## config.mk

```make
export PLATFORM = ihp-sg13g2
export DESIGN_NAME = mem_stage_ctrl
export DESIGN_NICKNAME = d
export VERILOG_FILES = /design/src/rtl/mem_stage_pkg.sv /design/src/rtl/mem_wb_reg.sv /design/src/rtl/mem_stage_ctrl.sv
export SDC_FILE = /design/constraint.sdc
export NUM_CORES = 1
export LEC_CHECK = 0
export BUFFER_PORTS_ARGS = -buffer_cell sg13g2_buf_2
export CAP_MARGIN = 10
export CELL_PAD_IN_SITES_DETAIL_PLACEMENT = 1
export CELL_PAD_IN_SITES_GLOBAL_PLACEMENT = 1
export CORE_MARGIN = 30
export CORE_UTILIZATION = 40
export DETAILED_ROUTE_END_ITERATION = 16
export PLACE_DENSITY = 0.87
export SLEW_MARGIN = 20
export SYNTH_ARGS = -nofsm -noshare
export SYNTH_HDL_FRONTEND = slang
export SYNTH_SLANG_ARGS = --single-unit
```

## constraint.sdc

```tcl
create_clock -name clk -period 3.4 [get_ports clk]
set_clock_uncertainty 0.2 [all_clocks]
set_input_delay 0.68 -clock clk [delete_from_list [all_inputs] [get_ports clk]]
set_output_delay 0.68 -clock clk [all_outputs]
set_load 0.02 [all_outputs]
```

## src/rtl/mem_stage_pkg.sv

```systemverilog
// ============================================================================
// Module   : mem_stage_pkg
// Function : Shared types and control-bit indices for the MEM pipeline stage.
// Revision : 1.0
// ============================================================================
`default_nettype none

package mem_stage_pkg;

  typedef enum logic [0:0] {
    IDLE   = 1'b0,
    ACCESS = 1'b1
  } state_t;

  // Bit positions inside the WB and M control bundles
  localparam int unsigned c_WB_REG_WRITE  = 1;
  localparam int unsigned c_WB_MEM_TO_REG = 0;
  localparam int unsigned c_M_BRANCH      = 2;
  localparam int unsigned c_M_MEM_READ    = 1;
  localparam int unsigned c_M_MEM_WRITE   = 0;

  localparam logic [1:0] c_WB_BUBBLE = 2'b00;

endpackage

`default_nettype wire

```

## src/rtl/mem_wb_reg.sv

```systemverilog
// ============================================================================
// Module   : mem_wb_reg
// Function : MEM/WB pipeline register; loads a result or inserts a bubble.
// Revision : 1.0
// ============================================================================
`default_nettype none

module mem_wb_reg
  import mem_stage_pkg::*;
(
  input  logic        clk,
  input  logic        rst_n,
  input  logic        i_load,
  input  logic [1:0]  i_wb,
  input  logic [31:0] i_alu_result,
  input  logic [31:0] i_read_data,
  input  logic [4:0]  i_write_reg,
  output logic [1:0]  o_wb,
  output logic [31:0] o_alu_result,
  output logic [31:0] o_read_data,
  output logic [4:0]  o_write_reg
);

  logic [1:0]  r_wb;
  logic [31:0] r_alu_result;
  logic [31:0] r_read_data;
  logic [4:0]  r_write_reg;

  // A bubble only clears the control bits; data fields are don't-care downstream
  always_ff @(posedge clk or negedge rst_n) begin
    if (!rst_n) begin
      r_wb         <= c_WB_BUBBLE;
      r_alu_result <= '0;
      r_read_data  <= '0;
      r_write_reg  <= '0;
    end else if (i_load) begin
      r_wb         <= i_wb;
      r_alu_result <= i_alu_result;
      r_read_data  <= i_read_data;
      r_write_reg  <= i_write_reg;
    end else begin
      r_wb         <= c_WB_BUBBLE;
    end
  end

  assign o_wb         = r_wb;
  assign o_alu_result = r_alu_result;
  assign o_read_data  = r_read_data;
  assign o_write_reg  = r_write_reg;

endmodule

`default_nettype wire

```

## src/rtl/mem_stage_ctrl.sv

```systemverilog
// ============================================================================
// Module   : mem_stage_ctrl
// Function : EX/MEM consumer: branch resolve, req/ack data-memory access with
//            timeout, pipeline stall and MEM/WB load. Optional misaligned
//            access trap enabled by MEM_ALIGN_CHECK_EN.
// Revision : 1.0
// ============================================================================
`default_nettype none

module mem_stage_ctrl
  import mem_stage_pkg::*;
#(
  parameter int MAX_WAIT = 16,
  parameter int AW       = 32
) (
  input  logic          clk,
  input  logic          rst_n,
  input  logic [1:0]    WB,
  input  logic [2:0]    M,
  input  logic [31:0]   PC,
  input  logic          zero,
  input  logic [31:0]   ALUresult,
  input  logic [31:0]   writeData,
  input  logic [4:0]    writeRegister,
  output logic          mem_req,
  output logic          mem_we,
  output logic [AW-1:0] mem_addr,
  output logic [31:0]   mem_wdata,
  input  logic          mem_ack,
  input  logic [31:0]   mem_rdata,
  output logic          stall,
  output logic          PCSrc,
  output logic [31:0]   branch_target,
  output logic          mem_err,
  output logic [1:0]    WB_output,
  output logic [31:0]   readData_output,
  output logic [31:0]   ALUresult_output,
  output logic [4:0]    writeRegister_output
);

  localparam int unsigned    c_CNT_W = (MAX_WAIT > 1) ? $clog2(MAX_WAIT) : 1;
  localparam logic [c_CNT_W-1:0] c_CNT_LAST = c_CNT_W'(MAX_WAIT - 1);

  state_t              r_state, w_state_nxt;
  logic [c_CNT_W-1:0]  r_cnt, w_cnt_nxt;
  logic                r_req, w_req_nxt;
  logic                r_we, w_we_nxt;
  logic [AW-1:0]       r_addr, w_addr_nxt;
  logic [31:0]         r_wdata, w_wdata_nxt;
  logic                r_err, w_err_nxt;
  logic                w_stall;
  logic                w_access;
  logic                w_misaligned;
  logic                w_wb_load;
  logic [1:0]          w_wb_val;
  logic [31:0]         w_rdata_val;

  assign w_access = M[c_M_MEM_READ] | M[c_M_MEM_WRITE];

`ifdef MEM_ALIGN_CHECK_EN
  assign w_misaligned = (ALUresult[1:0] != 2'b00);
`else
  assign w_misaligned = 1'b0;
`endif

  always_ff @(posedge clk or negedge rst_n) begin
    if (!rst_n) begin
      r_state <= IDLE;
      r_cnt   <= '0;
      r_req   <= 1'b0;
      r_we    <= 1'b0;
      r_addr  <= '0;
      r_wdata <= '0;
      r_err   <= 1'b0;
    end else begin
      r_state <= w_state_nxt;
      r_cnt   <= w_cnt_nxt;
      r_req   <= w_req_nxt;
      r_we    <= w_we_nxt;
      r_addr  <= w_addr_nxt;
      r_wdata <= w_wdata_nxt;
      r_err   <= w_err_nxt;
    end
  end

  always_comb begin
    w_state_nxt = r_state;
    w_cnt_nxt   = r_cnt;
    w_req_nxt   = r_req;
    w_we_nxt    = r_we;
    w_addr_nxt  = r_addr;
    w_wdata_nxt = r_wdata;
    w_err_nxt   = 1'b0;
    w_stall     = 1'b0;
    w_wb_load   = 1'b0;
    w_wb_val    = WB;
    w_rdata_val = '0;
    case (r_state)
      IDLE: begin
        if (w_access && !w_misaligned) begin
          w_stall     = 1'b1;
          w_req_nxt   = 1'b1;
          w_we_nxt    = M[c_M_MEM_WRITE];
          w_addr_nxt  = ALUresult[AW-1:0];
          w_wdata_nxt = writeData;
          w_cnt_nxt   = '0;
          w_state_nxt = ACCESS;
        end else if (w_access) begin
          w_err_nxt = 1'b1;
          w_wb_load = 1'b1;
          w_wb_val  = {1'b0, WB[c_WB_MEM_TO_REG]};
        end else begin
          w_wb_load = 1'b1;
        end
      end
      ACCESS: begin
        // Ack takes priority over timeout when both land in the same cycle
        if (mem_ack) begin
          w_req_nxt   = 1'b0;
          w_state_nxt = IDLE;
          w_wb_load   = 1'b1;
          w_rdata_val = r_we ? 32'd0 : mem_rdata;
        end else if (r_cnt == c_CNT_LAST) begin
          w_req_nxt   = 1'b0;
          w_state_nxt = IDLE;
          w_err_nxt   = 1'b1;
          w_wb_load   = 1'b1;
          w_wb_val    = {1'b0, WB[c_WB_MEM_TO_REG]};
        end else begin
          w_stall   = 1'b1;
          w_cnt_nxt = r_cnt + 1'b1;
        end
      end
      default: begin
        w_state_nxt = IDLE;
      end
    endcase
  end

  mem_wb_reg u_mem_wb_reg (
    .clk          (clk),
    .rst_n        (rst_n),
    .i_load       (w_wb_load),
    .i_wb         (w_wb_val),
    .i_alu_result (ALUresult),
    .i_read_data  (w_rdata_val),
    .i_write_reg  (writeRegister),
    .o_wb         (WB_output),
    .o_alu_result (ALUresult_output),
    .o_read_data  (readData_output),
    .o_write_reg  (writeRegister_output)
  );

  assign mem_req       = r_req;
  assign mem_we        = r_we;
  assign mem_addr      = r_addr;
  assign mem_wdata     = r_wdata;
  assign mem_err       = r_err;
  assign stall         = w_stall;
  assign PCSrc         = M[c_M_BRANCH] & zero & ~w_stall;
  assign branch_target = PC;

endmodule

`default_nettype wire
```

# Yosys cells after proc, flatten, opt, wreduce, memory -nomap -nowiden
# Cells that the tools add are included.
# totals
regBits	143
out_inout_bits	172
# op_classes
add_sub_neg	1
n_eq_ne	5
n_reduce_logical	3
n_mux	25
bitwise_logic	5
# ops
op	count
two-way mux 32 bit	3
two-way mux 4 bit	3
two-way mux 1 bit	10
one-hot mux 1 bit (2 select lines)	4
one-hot mux 4 bit (2 select lines)	1
two-way mux 2 bit	3
!= test 2 bit, second input constant	3
adder 4 x 1 -> 4 bit, second input constant	1
equality test 4 bit, second input constant	1
one-hot mux 2 bit (2 select lines)	1
AND reduction 2 bit	2
!= test 3 x 2 -> 1 bit, second input constant	1
AND reduction 3 bit	1
bitwise AND 1 bit	2
NOT 1 bit	2
bitwise OR 1 bit	1

# Depth between registers and ports, before layout
# Gate-level depths: netlist of run 1.
# logic_depth
ltp_word	6
depth_mapped	5
depth_no_buf	3

# By module
# A second synthesis of run 1 with hierarchy kept.
# hier_totals
cells_unflattened	393
hier_area_um2	10788.4
# modules_own_cells
module	cells_each	area_each_um2	n_inst	seq_area_each_um2
mem_stage_ctrl	243	5675.4	1	3527.2
mem_wb_reg	150	5113.0	1	3478.2

# Worst setup path before layout of run 1
# Ideal clock, no wire load.
# synth_timing
kind	input port to output port
startpoint	input M[1]
endpoint	output PCSrc
required_time_ns	2.520
slack_ns	1.227
path_stages	5
arrival_ns	1.293
path_cell_list	or2_1 -> a22oi_1 -> buf_8 -> buf_8 -> and3_1
# synth_via
elab_chain_cells	5
# synth_lines
item	line	rtl
start, declared	mem_stage_ctrl.sv:19	input logic [2:0] M,
bitwise OR 1 bit	mem_stage_ctrl.sv:58	assign w_access = M[c_M_MEM_READ] | M[c_M_MEM_WRITE];
two-way mux 1 bit	mem_stage_ctrl.sv:100	if (w_access && !w_misaligned) begin
one-hot mux 1 bit (2 select lines)	mem_stage_ctrl.sv:98	case (r_state)
NOT 1 bit	mem_stage_ctrl.sv:160	assign PCSrc = M[c_M_BRANCH] & zero & ~w_stall;
bitwise AND 1 bit	mem_stage_ctrl.sv:160	
end, declared	mem_stage_ctrl.sv:32	output logic PCSrc,
# No other way between the ends.

# Worst setup path after layout of run 1
# Same ends and word-level chain as after synthesis.

==> results of run 1 <==
[routing by layer]
| layer | wire length (µm) | vias up | share of wire |
|---|---|---|---|
| Metal5 | 0 | - | 0 |
| Metal2 | 16500 | 2065 | 0.56 |
| Metal1 | - | 2164 | - |
| Metal3 | 12800 | 38 | 0.44 |
| Metal4 | 117 | 0 | 0.0040 |
[power breakdown]
group | internal, mW | total, mW | switching, mW
Sequential | 2.94 | 3.14 | 0.193
Combinational | 0.613 | 1.35 | 0.741
Clock | 1.41 | 2.02 | 0.617
[cell families (layout without fill, tap and decap cells)]
logic type / Yosys count / after routing / share of synthesized area
muxes: 105 / 105 / 0.180
AOI/OAI and AO/OA: 37 / 37 / 0.0321
DFF: 143 / 143 / 0.663
buffers and inverters: 118 / 428 / 0.0808
and+or+nand+nor: 49 / 49 / 0.0443
[Yosys cell counts, types with 2 or more instances]
master	n	area, µm²
buf_8	5	118
and2_1	3	27.2
nand2_1	2	14.5
mux2_1	105	1910
nand3b_1	2	25.4
a22oi_1	2	21.7
buf_2	6	54.4
dfrbpq_1	143	7010
inv_1	68	370
buf_1	35	254
o21ai_1	34	308
or2_1	33	299
buf_4	4	58.1
nand4_1	2	21.8
and3_1	2	25.4
[cell type report]
cell class / count / area, µm² / area share
clock buffer: 49 / 1500 / 0.105
clock inverter: 15 / 81.6 / 0.00572
multi-input combinational: 191 / 2710 / 0.190
timing repair buffer: 296 / 2610 / 0.183
inverter: 68 / 370 / 0.0259
sequential: 143 / 7010 / 0.490
[stage by stage]
step | hold slack, ns | utilization | cells | cell area, µm² | total power, mW
6_report | 0.0936 | 0.555 | 762 | 14300 | 6.52
5_1_grt | 0.116 | 0.555 | 762 | 14300 | 6.76
4_1_cts | 0.0978 | 0.555 | 762 | 14300 | 6.57
3_5_place_dp | 0.0901 | 0.493 | 698 | 12700 | 4.51
3_3_place_gp | 0.0878 | 0.493 | 698 | 12700 | 4.46
2_1_floorplan | 0.0838 | - | 452 | 10600 | 3.89
[worst max-delay path, delay by kind of cell]
family,cells,cell delay (ns)
AOI/OAI and AO/OA,1,0.11
buffers and inverters,3,0.36
and+or+nand+nor,2,0.30
[cells in the final DEF (no fill, tap or decap)]
| cell | n |
|---|---|
| a21oi_1 | 1 |
| a22oi_1 | 2 |
| and2_1 | 3 |
| and3_1 | 2 |
| and4_1 | 1 |
| buf_1 | 45 |
| buf_16 | 16 |
| buf_2 | 250 |
| buf_4 | 1 |
| buf_8 | 33 |
| dfrbpq_1 | 143 |
| inv_1 | 83 |
| mux2_1 | 105 |
| nand2_1 | 2 |
| nand2_2 | 1 |
| nand3b_1 | 2 |
| nand4_1 | 2 |
| nor2_1 | 1 |
| nor2b_1 | 1 |
| nor2b_2 | 1 |
| o21ai_1 | 34 |
| or2_1 | 33 |
[final timing paths]
| kind | slack (ns) | cells after the start | endpoint | from |
|---|---|---|---|---|
| min in group asynchronous | 0.52 | 2 | u_mem_wb_reg.o_read_data[22] | rst_n |
| worst min-delay path | 0.09 | 2 | mem_req | mem_req |
| worst max register to register | 1.59 | 6 | u_mem_wb_reg.o_alu_result[9] | r_cnt[0] |
| worst min register to register | 0.09 | 2 | mem_req | mem_req |
| worst max-delay path | 1.06 | 6 | PCSrc | M[1] |
| max in group asynchronous | 1.84 | 4 | u_mem_wb_reg.o_alu_result[30] | rst_n |
==> results.toml, run 1 <==
[status]
outcome = "finished, violations left"
violations = "max-fanout violations"

[worst_setup_path]
crit_path_end_kind = "output port"
required_ns = 2.52
startpoint_type = "input pin"
crit_slowest_cell = "buf_1"
path_cells = "buf_2, or2_1, a22oi_1, buf_1, and3_1, buf_2"
cp_common_cell = "buf_2"
timing.critical_path.fanout_max = 7
slowest_delay_ns = 0.20
crit_arrival_ns = 1.46
critical_path_class = "in -> out"

[detailed_routing]
first_pass_iters = 4
wl_um = 29500
num_vias = 4267
routedWlPerCell_um = 38.7
drt_iter0_drc = 197
viasPerCell = 5.60
drc = 0
drtAntennaViolNets = 0

[final_layout]
drive_gt1_frac = 0.396
fill_cells = 1605
area_delta_synth_final_pct = 35.1
nets = 891
n_antenna_cell = 0

[global_route]
grtUsagemetal3 = 0.119
grt_pass1_vias = 4676
use_metal2 = 0.199
grt_first_pass_wirelength_um = 41100
antenna_found_initial = 0
grt-busiest-layer = "Metal2"
grt_use_metal4 = 0.000624
grt.overflow.total = 0
grt_max_degree = 17
grtUsageTotal = 0.0776

[floorplan]
die_w_um = 223
fp.dieH_um = 223
core_area_um2 = 25800
taps = 0
pin_count = 314
die-area_um2 = 49500
rows = 42
start_util = 0.410

[clocking]
clk_pin_slew_ns = 0.03
clk_latency_ns = 0.36
numCtsBuffers = 49
cts-root-buf = "buf_8"
clockBufferDepth = 3
cts_setup_buffers = 0
cts_sinks = 143
htree_levels = 5
cts_tree = "built"
cts_hold_buf = 0
post_cts_resized = 0

[placed_design]
post-place-ws_ns = 1.05
dpl.hpwl_um = 23400
place_congestion = 0.620
io_buffer_count = 249

[sta]
fin_ws_ns = 1.06
drv_slew = 0
min_period_ns = 2.34
drv_fanout = 1
max_slew.worst_pin.slew_ns = 0.260
grt_setup_unrepaired = "false"
slew-limit-headroom = 0.896
fmax_mhz = 427
setup_viol_count_final = 0
hold_viol = 0
final.setup.tns_ns = 0
period_share = 0.688

[logic_synthesis]
synth_top_flop_cell = "dfrbpq_1"
synth_area_um2 = 10600
ys_types = 21
synth_cells = 452
synth.avg_cell_area_um2 = 23.4
synthesis.nets = 594
ys_seq_area_frac = 0.663
ys_warn_count = 1
synth-seq-cells = 143

[power_and_ir_drop]
leakage_nw = 762
peakVddDrop_v = 0.00439
power.density_nw_per_um2 = 456

[job]
maxCapViolCount = 0

[hold_path]
hp-class = "reg -> reg"
No activity file was read; power rests on OpenSTA's default activity.
==> inputs of run 2 (changes only) <==
- CORE_UTILIZATION: 40 -> 37
- PLACE_DENSITY: 0.87 -> 0.81
- clock period: 3.4 -> 2.4 ns (I/O delays scaled with it)
==> run 2 against run 1 <==
Net effect: the run still ends with max-fanout violations unresolved; register-to-register slack got worse by 1.0 ns; flip-flop and latch count unchanged; worst setup slack got worse by 0.78 ns; combinational power increased by 42%; wire length decreased by 2.4%.
==> results.toml, run 2 (same netlist as run 1, synthesis figures left out) <==
[clocking]
clockBufferDepth = 3
cts-root-buf = "buf_8"
numCtsBuffers = 49
cts_hold_buf = 0
post_cts_resized = 0
cts_tree = "built"
cts_sinks = 143
clk_latency_ns = 0.36
htree_levels = 5
clk_pin_slew_ns = 0.03
cts_setup_buffers = 0

[global_route]
grt_first_pass_wirelength_um = 40700
grt.overflow.total = 0
grtUsageTotal = 0.0722
antenna_found_initial = 0
grt_max_degree = 17
grt_pass1_vias = 4876

[final_layout]
drive_gt1_frac = 0.398
n_antenna_cell = 0
final_common_cell = "buf_2"
final_cell_mix = "buf_2, dfrbpq_1, mux2_1"
nets = 896
area_delta_synth_final_pct = 35.6

[power_and_ir_drop]
leakage_nw = 907
peakVddDrop_v = 0.00471
power.density_nw_per_um2 = 642
p_total_mw = 9.20

[sta]
final.setup.tns_ns = 0
drv_fanout = 1
min_period_ns = 2.12
grt_setup_unrepaired = "false"
fmax_mhz = 471
slew-limit-headroom = 0.870
drv_slew = 0
setup_viol_count_final = 0
hold_viol = 0
period_share = 0.885
max_slew.worst_pin.slew_ns = 0.326

[worst_setup_path]
reg2reg_from = "r_cnt[0]"
path_cells = "nand4_1, a22oi_1, and3_1, buf_2"
cp.depth = 4
crit_slowest_cell = "a22oi_1"
startpoint_type = "flop"
slowest_delay_ns = 0.33
required_ns = 1.72
critical_path_class = "reg -> out"
ff2ff_setup_slack_ns = 0.57
path_buf_inv = 1
critPathTopFamily = "simple AND/OR/NAND/NOR gates"
crit_arrival_ns = 1.44
rr_worst_depth = 6
crit_path_end_kind = "output port"
timing.critical_path.fanout_max = 6
r2r-end = "u_mem_wb_reg.o_read_data[31]"

[placed_design]
io_buffer_count = 249
dpl.hpwl_um = 23300
place_congestion = 0.591

[floorplan]
die_w_um = 229
core_area_um2 = 28000
fp.dieH_um = 229
taps = 0
start_util = 0.377
die-area_um2 = 52500
pin_count = 314
rows = 44

[hold_path]
hp-class = "in -> reg"
min_from = "WB[0]"
whs_path_depth = 2
worstHoldEndpoint = "u_mem_wb_reg.o_wb[0]"

[detailed_routing]
drc = 0
routedWlPerCell_um = 37.5
first_pass_iters = 4
viasPerCell = 5.51
wl_um = 28700
drtAntennaViolNets = 0
num_vias = 4227
drt_iter0_drc = 129

[job]
maxCapViolCount = 0

[status]
outcome = "finished, violations left"
violations = "max-fanout violations"
run 2: where the power goes:
group	internal, mW	switching, mW
logic	0.880	1.04
clock network	1.99	0.856
registers	4.17	0.264
total	7.04	2.16
run 2: metrics by stage:
stage	setup WS (ns)	area, µm²	utilization	std cells	hold slack [ns]
3_5_place_dp	0.328	12700	0.455	703	0.0891
6_report	0.276	14300	0.512	767	0.0702
5_1_grt	0.131	14300	0.512	767	0.0534
4_1_cts	0.258	14300	0.512	767	0.0565
2_1_floorplan	0.627	10600	-	452	0.0838
3_3_place_gp	0.415	12700	0.455	703	0.0874
run 2: how the worst max path moves through the flow:
stage / slack [ns] / end / from
after global placement: 0.41 / u_mem_wb_reg.o_alu_result[2] / M[1]
after detailed placement: 0.33 / u_mem_wb_reg.o_read_data[8] / M[1]
after CTS: 0.26 / PCSrc / r_cnt[0]
after floorplan: 0.63 / PCSrc / M[1]
after global routing: 0.13 / PCSrc / r_cnt[0]
final: 0.28 / PCSrc / r_cnt[0]
run 2: per-layer routing:
metal   track usage  vias up  wire (µm)  part of all wire
Metal2        0.178     1997      15400              0.54
Metal3        0.116       53      13000              0.45
Metal5            0        -          0                 0
Metal4      0.00194        0        297             0.010
Metal1            -     2177          -                 -
run 2: cell type report:
cell class	instances	area, µm²
Clock buffer	49	1500
Clock inverter	15	81.6
Fill cell	1752	13700
Inverter	68	370
Multi-Input combinational cell	191	2710
Sequential cell	143	7010
Timing Repair Buffer	301	2660
run 2: worst register-to-register path: cells and delay by family (launching register included):
| kind | cells | stage delay, ns |
|---|---|---|
| flops | 1 | 0.24 |
| buf+inv | 3 | 0.62 |
| compound gates | 2 | 0.43 |
| simple gates | 1 | 0.21 |
==> inputs of run 3 (changes only) <==
- CORE_UTILIZATION: 37 -> 34
- PLACE_DENSITY: 0.81 -> 0.78
- clock period: 2.4 -> 1.8 ns (I/O delays scaled with it)
==> run 3 against run 2 <==
Net effect: the run ends with max-fanout violations, negative setup slack unresolved; final cell count up 13%; critical path type unchanged; sequential share of layout area down 4.8 points; via count up 13%; first-iteration DRC count up 37%; count of clock-buffer cells in the layout unchanged; design area up 11%; register-to-register slack worse by 0.56 ns; worst setup slack worse by 0.40 ns; non-clock buffer count up 101; utilization up 0.93 points.
==> results.toml, run 3 (same netlist as run 1, synthesis figures left out) <==
[sta]
period_share = 1.07
min_period_ns = 1.93
setup_viol_count_final = 2
drv_slew = 0
grt_setup_unrepaired = "true"
drv_fanout = 1
slew-limit-headroom = 0.842
fmax_mhz = 518
final.setup.tns_ns = -0.185
hold_viol = 0
max_slew.worst_pin.slew_ns = 0.397
fin_ws_ns = -0.129

[power_and_ir_drop]
power.density_nw_per_um2 = 792
p_total_mw = 12.6
power.internal_mw = 9.57
power_frac_clock = 0.303
comb_power_share = 0.225
p_sw_frac = 0.240
seqPwrFrac = 0.472
peakVddDrop_v = 0.00659
switching_power_mw = 3.02
leakage_nw = 980

[hold_path]
whs_path_depth = 4
min_from = "mem_rdata[28]"
worstHoldEndpoint = "u_mem_wb_reg.o_read_data[28]"
hp-class = "in -> reg"

[detailed_routing]
viasPerCell = 5.52
drc = 0
drtAntennaViolNets = 0
metal2Wirelength_um = 18600
drt_iter0_drc = 177
routedWlPerCell_um = 37.9
wl_um = 32900
dr_wl_metal3_um = 14000
num_vias = 4794
first_pass_iters = 4
wl_metal4_um = 316

[placed_design]
post-place-ws_ns = 0.0603
place_congestion = 0.597
io_buffer_count = 249
dpl.hpwl_um = 24300

[floorplan]
die-area_um2 = 55900
pin_count = 314
start_util = 0.346
core_area_um2 = 30500
taps = 0
die_w_um = 236
rows = 46
fp.dieH_um = 236

[worst_setup_path]
reg2reg_from = "r_cnt[0]"
required_ns = 1.24
ff2ff_setup_slack_ns = 0.01
rr_worst_depth = 15
slowest_delay_ns = 0.21
crit_path_end_kind = "output port"
path_buf_inv = 3
critical_path_class = "reg -> out"
path_cells = "nand4_1, buf_1, a22oi_1, buf_2, and3_2, buf_8"
critPathTopFamily = "simple AND/OR/NAND/NOR gates"
crit_slowest_cell = "dfrbpq_2"
startpoint_type = "flop"
r2r-end = "r_cnt[2]"
crit_arrival_ns = 1.37
timing.critical_path.fanout_max = 5

[clocking]
clockBufferDepth = 3
cts_tree = "built"
numCtsBuffers = 49
clk_pin_slew_ns = 0.03
cts-root-buf = "buf_8"
clk_latency_ns = 0.37
cts_sinks = 143
htree_levels = 5

[status]
violations = "max-fanout violations, negative setup slack"
outcome = "finished, violations left"

[final_layout]
area_delta_synth_final_pct = 50.5
final_cell_mix = "buf_2, dfrbpq_1, mux2_1"
drive_gt1_frac = 0.378
final_util = 0.521
nets = 997
fill_cells = 1918
final_common_cell = "buf_2"
n_antenna_cell = 0

[job]
maxCapViolCount = 0

[global_route]
grt_max_degree = 17
grt_pass1_vias = 5311
antenna_found_initial = 0
grtUsageTotal = 0.0768
grt.overflow.total = 0
grt_first_pass_wirelength_um = 46200
[run 3: changes by cell type in the layout (fill, tap and decap cells not counted), moves of 2 or more]
cell,change
dfrbpq_1,-4
buf_2,+7
dlygate4sd3_1,+74
buf_4,+2
dfrbpq_2,+4
buf_8,+8
buf_1,+10
[run 3: layout make-up]
type / instances / area (µm²) / area share
sequential: 143 / 7010 / 0.441
inverter: 68 / 376 / 0.0236
timing repair buffer: 402 / 4220 / 0.265
clock inverter: 15 / 81.6 / 0.00513
clock buffer: 49 / 1500 / 0.0945
multi-input combinational: 191 / 2710 / 0.171
[run 3: worst max-delay path by stage]
stage / startpoint / to / slack (ns) / cells after the start
after floorplan: M[1] / PCSrc / 0.27 / 5
after global placement: M[1] / u_mem_wb_reg.o_alu_result[23] / 0.09 / 7
after detailed placement: M[0] / u_mem_wb_reg.o_alu_result[23] / 0.06 / 7
after CTS: r_cnt[0] / r_cnt[2] / 0.003 / 18
after global routing: r_cnt[0] / PCSrc / -0.21 / 6
final: r_cnt[0] / PCSrc / -0.13 / 6
[run 3: what timing repair did]
| action | CTS | global route |
|---|---|---|
| resized for setup | 4 | 10 |
| pin swaps | 2 | 4 |
| endpoints found under the setup margin | 2 | 4 |
| hold endpoints to repair | 101 | 1 |
| hold buffers | 73 | 1 |
| setup buffers | 16 | 9 |
[run 3: power groups by stage]
| stage | logic (mW) | clock network, mW | registers, mW |
|---|---|---|---|
| 4_1_cts | 2.79 | 3.85 | 5.93 |
| 6_report | 2.83 | 3.82 | 5.94 |
| 3_3_place_gp | 2.62 | 0 | 5.91 |
| 5_1_grt | 3.02 | 4.03 | 6.03 |
| 2_1_floorplan | 0.951 | 0 | 6.39 |
| 3_5_place_dp | 2.68 | 0 | 5.95 |
[run 3: per-layer routing]
layer   global-route usage  part of all wire  vias up
Metal1                   -                 -     2384
Metal2               0.196              0.56     2352
Metal3               0.118              0.43       58
Metal4             0.00141            0.0096        0
Metal5                   0                 0        -
[run 3: worst min-delay path, cell delays in order]
cell,delay (ns)
buf_2,0.06
inv_1,0.03
or2_1,0.07
o21ai_1,0.04
[run 3: per-stage QoR]
step                hold slack, ns  instance area [µm²]  cells
finish                      0.0161                15900    868
CTS                        0.00156                15800    862
global route              0.000445                15900    868
detailed placement          0.0862                12900    709
global placement            0.0827                12900    709
floorplan                   0.0838                10600    452
